--- config.mk ---
export PLATFORM = ihp-sg13g2
export DESIGN_NAME = multiplicador_mantiza_seq
export DESIGN_NICKNAME = d
export VERILOG_FILES = /design/src/rtl/multiplicador_pkg.sv /design/src/rtl/multiplicador_mantiza_seq_redondeo.sv /design/src/rtl/multiplicador_mantiza_seq.sv
export SDC_FILE = /design/constraint.sdc
export NUM_CORES = 1
export LEC_CHECK = 0
export BUFFER_PORTS_ARGS = -buffer_cell sg13g2_buf_2
export CAP_MARGIN = 30
export CORE_MARGIN = 30
export CORE_UTILIZATION = 30
export DETAILED_ROUTE_END_ITERATION = 10
export PLACE_DENSITY_LB_ADDON = 0.25
export SYNTH_ARGS = -nofsm -noshare
export SYNTH_HDL_FRONTEND = slang
export SYNTH_SLANG_ARGS = --single-unit
--- constraint.sdc ---
create_clock -name clk -period 2.3 [get_ports clk]
set_clock_uncertainty 0.15 [all_clocks]
set_input_delay 0.345 -clock clk [delete_from_list [all_inputs] [get_ports clk]]
set_output_delay 0.345 -clock clk [all_outputs]
set_load 0.01 [all_outputs]
--- src/rtl/multiplicador_pkg.sv ---
// Shared definitions for the sequential mantissa multiplier: FSM encoding
// and rounding mode constants.
package multiplicador_pkg;

  localparam logic [1:0] ST_IDLE = 2'd0;
  localparam logic [1:0] ST_CALC = 2'd1;
  localparam logic [1:0] ST_NORM = 2'd2;
  localparam logic [1:0] ST_DONE = 2'd3;

  typedef enum logic [1:0] {
    IDLE = ST_IDLE,
    CALC = ST_CALC,
    NORM = ST_NORM,
    DONE = ST_DONE
  } estado_t;

  localparam logic RND_TRUNC = 1'b0;
  localparam logic RND_RNE   = 1'b1;

endpackage

--- src/rtl/multiplicador_mantiza_seq_redondeo.sv ---
// Combinational normalise + round of a (2N+2)-bit mantissa product in [1,4).
module redondeo_mantiza
  import multiplicador_pkg::*;
#(
  parameter int NB_MANTIZA = 8
) (
  input  logic [2*NB_MANTIZA+1:0] i_producto,
  input  logic                    i_modo,
  output logic [NB_MANTIZA-1:0]   o_frac,
  output logic                    o_aviso,
  output logic                    o_inexacto
);

  localparam int MSB = 2*NB_MANTIZA+1;

  logic [NB_MANTIZA-1:0] frac_norm_s;
  logic                  aviso_norm_s;
  logic                  guard_s;
  logic                  sticky_s;
  logic                  sube_s;
  logic [NB_MANTIZA:0]   suma_s;

  // Pick the fraction window by the product's top bit, then apply rounding;
  // a carry out of the fraction bumps the exponent and leaves frac at zero.
  always_comb begin
    frac_norm_s  = {NB_MANTIZA{1'b0}};
    aviso_norm_s = 1'b0;
    guard_s      = 1'b0;
    sticky_s     = 1'b0;
    if (i_producto[MSB]) begin
      aviso_norm_s = 1'b1;
      frac_norm_s  = i_producto[2*NB_MANTIZA:NB_MANTIZA+1];
      guard_s      = i_producto[NB_MANTIZA];
      sticky_s     = |i_producto[NB_MANTIZA-1:0];
    end else begin
      aviso_norm_s = 1'b0;
      frac_norm_s  = i_producto[2*NB_MANTIZA-1:NB_MANTIZA];
      guard_s      = i_producto[NB_MANTIZA-1];
      sticky_s     = |i_producto[NB_MANTIZA-2:0];
    end
    sube_s = (i_modo == RND_RNE) & guard_s & (sticky_s | frac_norm_s[0]);
    suma_s = {1'b0, frac_norm_s} + {{NB_MANTIZA{1'b0}}, sube_s};
  end

  assign o_frac     = suma_s[NB_MANTIZA-1:0];
  assign o_aviso    = aviso_norm_s | suma_s[NB_MANTIZA];
  assign o_inexacto = guard_s | sticky_s;

endmodule

--- src/rtl/multiplicador_mantiza_seq.sv ---
// Iterative shift-add mantissa multiplier (hidden bit implied) with
// normalisation, selectable truncate / round-to-nearest-even, and
// valid/ready handshakes on both sides.
module multiplicador_mantiza_seq
  import multiplicador_pkg::*;
#(
  parameter int NB_MANTIZA = 8
) (
  input  logic                  clk,
  input  logic                  i_reset,
  input  logic                  i_valid,
  output logic                  o_ready,
  input  logic [NB_MANTIZA-1:0] i_mantiza_1,
  input  logic [NB_MANTIZA-1:0] i_mantiza_2,
  input  logic                  i_redondeo,
  output logic                  o_valid,
  input  logic                  i_ready,
  output logic [NB_MANTIZA-1:0] o_mantiza,
  output logic                  o_aviso_exponente,
  output logic                  o_inexacto
);

  localparam int NB_PROD = 2*NB_MANTIZA+2;
  localparam int NB_CNT  = $clog2(NB_MANTIZA+2);
  localparam logic [NB_CNT-1:0] CNT_LAST = NB_CNT'(NB_MANTIZA);
  localparam logic [NB_CNT-1:0] CNT_ONE  = NB_CNT'(1);

  estado_t               state_r;
  estado_t               state_next_s;
  logic [NB_PROD-1:0]    mcand_r;
  logic [NB_MANTIZA:0]   mplier_r;
  logic [NB_PROD-1:0]    acc_r;
  logic [NB_CNT-1:0]     cnt_r;
  logic                  modo_r;
  logic                  ready_r;
  logic                  valid_r;
  logic [NB_MANTIZA-1:0] mantiza_r;
  logic                  aviso_r;
  logic                  inexacto_r;
  logic [NB_MANTIZA-1:0] frac_s;
  logic                  aviso_s;
  logic                  inexacto_s;

  // State register.
  always_ff @(posedge clk) begin
    if (i_reset) begin
      state_r <= IDLE;
    end else begin
      state_r <= state_next_s;
    end
  end

  // Next-state logic: accept in IDLE, N+1 shift-add cycles, one normalise
  // cycle, then hold the result until the consumer takes it.
  always_comb begin
    state_next_s = state_r;
    case (state_r)
      IDLE: begin
        if (i_valid) begin
          state_next_s = CALC;
        end else begin
          state_next_s = IDLE;
        end
      end
      CALC: begin
        if (cnt_r == CNT_LAST) begin
          state_next_s = NORM;
        end else begin
          state_next_s = CALC;
        end
      end
      NORM: begin
        state_next_s = DONE;
      end
      DONE: begin
        if (i_ready) begin
          state_next_s = IDLE;
        end else begin
          state_next_s = DONE;
        end
      end
      default: begin
        state_next_s = IDLE;
      end
    endcase
  end

  // Operand capture and LSB-first shift-add; the multiplicand shifts left
  // so the accumulator always adds an aligned partial product.
  always_ff @(posedge clk) begin
    if (i_reset) begin
      mcand_r  <= {NB_PROD{1'b0}};
      mplier_r <= {(NB_MANTIZA+1){1'b0}};
      acc_r    <= {NB_PROD{1'b0}};
      cnt_r    <= {NB_CNT{1'b0}};
      modo_r   <= RND_TRUNC;
    end else begin
      case (state_r)
        IDLE: begin
          if (i_valid) begin
            mcand_r  <= {{(NB_MANTIZA+1){1'b0}}, 1'b1, i_mantiza_1};
            mplier_r <= {1'b1, i_mantiza_2};
            acc_r    <= {NB_PROD{1'b0}};
            cnt_r    <= {NB_CNT{1'b0}};
            modo_r   <= i_redondeo;
          end
        end
        CALC: begin
          if (mplier_r[0]) begin
            acc_r <= acc_r + mcand_r;
          end
          mcand_r  <= {mcand_r[NB_PROD-2:0], 1'b0};
          mplier_r <= {1'b0, mplier_r[NB_MANTIZA:1]};
          cnt_r    <= cnt_r + CNT_ONE;
        end
        default: begin
        end
      endcase
    end
  end

  redondeo_mantiza #(
    .NB_MANTIZA (NB_MANTIZA)
  ) u_redondeo (
    .i_producto (acc_r),
    .i_modo     (modo_r),
    .o_frac     (frac_s),
    .o_aviso    (aviso_s),
    .o_inexacto (inexacto_s)
  );

  // Handshake flags follow the upcoming state so they are registered and
  // line up with the state they describe.
  always_ff @(posedge clk) begin
    if (i_reset) begin
      ready_r <= 1'b1;
      valid_r <= 1'b0;
    end else begin
      ready_r <= (state_next_s == IDLE);
      valid_r <= (state_next_s == DONE);
    end
  end

  // Result registers load only in NORM and otherwise keep their last value.
  always_ff @(posedge clk) begin
    if (i_reset) begin
      mantiza_r  <= {NB_MANTIZA{1'b0}};
      aviso_r    <= 1'b0;
      inexacto_r <= 1'b0;
    end else if (state_r == NORM) begin
      mantiza_r  <= frac_s;
      aviso_r    <= aviso_s;
      inexacto_r <= inexacto_s;
    end
  end

  assign o_ready           = ready_r;
  assign o_valid           = valid_r;
  assign o_mantiza         = mantiza_r;
  assign o_aviso_exponente = aviso_r;
  assign o_inexacto        = inexacto_r;

endmodule
==> impl_metrics.tcl <==
set metrics [dict create \
    peakVddDrop_uv 8300 \
    synth.most_common_cell "a21oi_1" \
    ys_ff_latch 64 \
    nets 639 \
    r2r-end "acc_r[15]$_SDFFE_PP0P_" \
    power_density_mw_per_mm2 365 \
    hold_depth 3 \
    startpoint_type "flip-flop" \
    place_ws_ns 0.0587 \
    cp_data_arrival_time_ns 2.24 \
    setup_viol 0 \
    yosysSeqAreaShare_pct 43.9 \
    dr.pass1.iters 4 \
    cts.clk_slew.worst_paths_ns 0.03 \
    regToRegStartpoint "mcand_r[0]$_SDFFE_PP0P_" \
    overflow 0 \
    fill_cells 1513 \
    synth-main-ff-cell "dfrbpq_1" \
    cts_buffers 17 \
    design_area_mm2 0.00865 \
    cts_tree "done" \
    drv_fanout 1 \
    slew_violations 0 \
    syn_avg_cell_area_um2 14.4 \
    r2r_setup_slack_ns 0.07 \
    crit_chain "a22oi_1 > o21ai_1 > buf_2 > a21oi_2 > nor4_2 > o21ai_1 > buf_1 > o21ai_1 > nand4_1 > a21o_1 > and2_2 > a21oi_2 > xnor2_1 > or4_2 > o21ai_1" \
    timing.hold.ws_ns 0.0781 \
    ant_nets 0 \
    hold_end "modo_r$_SDFFE_PP0P_" \
    grt_max_degree 17 \
    leakage_nw 948 \
    vias_per_cell 5.78 \
    yosys-top-cells-area "dfrbpq_1 44%, a21oi_1 8.8%, nand2_1 6.8%" \
    grt_pass1_wl_um 21300 \
    synth_top_area_share_pct 43.9 \
    grt_pass1_vias 3600 \
    root_buffer "buf_8" \
    synth_area_leader_cell "dfrbpq_1" \
    max_freq_mhz 449 \
    crit_path_frequent_cell "o21ai_1" \
    portBuffers 32 \
    rsz0062_at_grt "yes" \
    die_h_um 214 \
    gr-usage-all-layers_pct 4.05 \
    wl_um 13400 \
    tap_cells 0 \
    layout_worst_path_cycle_share_pct 96.8 \
    place_area_mm2 0.00783 \
    cap_viol_max_count 0 \
    gp_congestion 0.497 \
    die_x_um 214 \
    hold_violations 0 \
    crit_path_max_fanout 3 \
    hold_path_startpoint "i_redondeo" \
    syn_inst 495 \
    fin_total_pwr_mw 3.16 \
    hp-class "primary input to flip-flop" \
    wl_metal2_um 6700 \
    antenna_found_initial 0 \
    ios 33 \
    wl_metal3_um 6450 \
    fin_ws_ns 0.0729 \
    die_area_mm2 0.0459 \
    dr_wl_metal4_um 271 \
    cp_slowest_cell "or4_2" \
    place_hpwl_um 10400 \
    antenna_cells 0 \
    drtIter0Drc 116 \
    ys_types 34 \
    core_area_mm2 0.0232 \
    drive_above_1_share_pct 10.2 \
    synthTopCellsByCount "69 x a21oi_1, 67 x nand2_1, 64 x dfrbpq_1" \
    critPathRequiredTime_ns 2.32 \
    ctsLongestPathBuffers 2 \
    violations "max-fanout violations" \
    drc 0 \
    h-tree-depth 4 \
    clkLatencyLatePin_ns 0.29 \
    rows 40 \
    clock_sinks 64 \
    syn_area_mm2 0.00714 \
    path_class "flip-flop to flip-flop" \
    start_util_pct 30.7 \
    r2r_cells 15 \
    avgRoutedWirePerCell_um 21.8 \
    syn_to_final_growth_pct 21.1 \
    yosys_warnings 1 \
    status "complete, but fails checks" \
    slew_headroom_pct 88.4 \
    slowest_delay_ns 0.21 \
    fin_crit_ns 2.23 \
    critPathCaptureType "flip-flop" \
    num_vias 3558 \
    tightestPinTransition_ns 0.290 \
]
==> worst max-delay path by stage <==
stage	start	end	slack, ns	cells after the start
6_report	mcand_r[0]$_SDFFE_PP0P_	acc_r[15]$_SDFFE_PP0P_	0.07	15
5_1_grt	mcand_r[1]$_SDFFE_PP0P_	acc_r[15]$_SDFFE_PP0P_	-0.07	15
4_1_cts	mcand_r[1]$_SDFFE_PP0P_	acc_r[15]$_SDFFE_PP0P_	0.06	13
3_5_place_dp	mcand_r[1]$_SDFFE_PP0P_	acc_r[15]$_SDFFE_PP0P_	0.06	13
3_3_place_gp	mcand_r[1]$_SDFFE_PP0P_	acc_r[17]$_SDFFE_PP0P_	0.12	13
2_1_floorplan	mcand_r[0]$_SDFFE_PP0P_	acc_r[17]$_SDFFE_PP0P_	0.17	13
==> per-layer routing <==
layer,track usage [%],up-vias,share of wire (%)
Metal1,-,1924,-
Metal2,9.14,1576,50
Metal3,7.19,58,48
Metal4,0.0383,0,2.0
Metal5,0,-,0
==> cells in the final DEF (no fill, tap or decap), types with 4 or more instances in the layout <==
| cell | count |
|---|---|
| a21o_1 | 9 |
| a21oi_1 | 68 |
| a21oi_2 | 4 |
| a221oi_1 | 7 |
| a22oi_1 | 20 |
| and2_1 | 8 |
| buf_1 | 48 |
| buf_16 | 16 |
| buf_2 | 33 |
| dfrbpq_1 | 62 |
| inv_1 | 18 |
| mux2_1 | 6 |
| nand2_1 | 67 |
| nand2b_1 | 5 |
| nand3_1 | 14 |
| nand3b_1 | 11 |
| nand4_1 | 4 |
| nor2_1 | 54 |
| nor2b_1 | 8 |
| nor3_1 | 8 |
| o21ai_1 | 38 |
| or2_1 | 10 |
| tiehi | 64 |
| xnor2_1 | 12 |
| xor2_1 | 6 |
==> per-stage QoR <==
step | utilization [%] | TNS, ns | cells
detailed placement | 33.7 | 0 | 591
floorplan | - | 0 | 558
global placement | 33.7 | 0 | 591
finish | 37.2 | 0 | 616
CTS | 36.9 | 0 | 608
global route | 37.2 | -0.140 | 616
==> cells by family after synthesis <==
logic type	count (synthesis)	share of synthesized area, %
AOI/OAI and AO/OA	146	20.3
muxes	6	1.52
other	1	0.102
and+or+nand+nor	201	23.9
buffers and inverters	59	6.58
DFF	64	43.9
xor gates and xnor gates	18	3.66
==> worst max-delay path, delay by kind of cell, from the launching register on <==
| family | cells | cell delay, ns |
|---|---|---|
| flip-flops | 1 | 0.19 |
| AND/OR/NAND/NOR | 4 | 0.54 |
| buffers and inverters | 2 | 0.23 |
| XOR/XNOR | 1 | 0.10 |
| AO/OA/AOI/OAI | 8 | 0.88 |
==> flip-flops by register name, indices dropped and copies added, names as in the netlist <==
signal             cells
state_r                2
mplier_r               9
cnt_r                  4
o_inexacto             1
o_aviso_exponente      1
acc_r                 18
o_ready                1
modo_r                 1
o_mantiza              8
o_valid                1
mcand_r               18
==> final cells by class <==
cell class                 count  area, um^2  share of cell area [%]
multi-input combinational    371        3530                    40.9
sequential                    64        3140                    36.3
clock buffer                  17         749                    8.67
timing repair buffer          82         662                    7.66
tie                           64         464                    5.37
inverter                      18        98.0                    1.13
==> what timing repair did <==
| item | in CTS | in global routing |
|---|---|---|
| resized for setup | 0 | 3 |
| setup buffers | 0 | 8 |
| hold buffers | 0 | 0 |
| endpoints found under the setup margin | 0 | 4 |
==> where the power goes <==
part           total, mW  internal [mW]  switching, mW
Combinational      0.154         0.0527          0.101
Sequential          1.56           1.54         0.0164
Clock               1.44           1.04          0.403
Note: power is estimated with default switching activity, not from simulation.
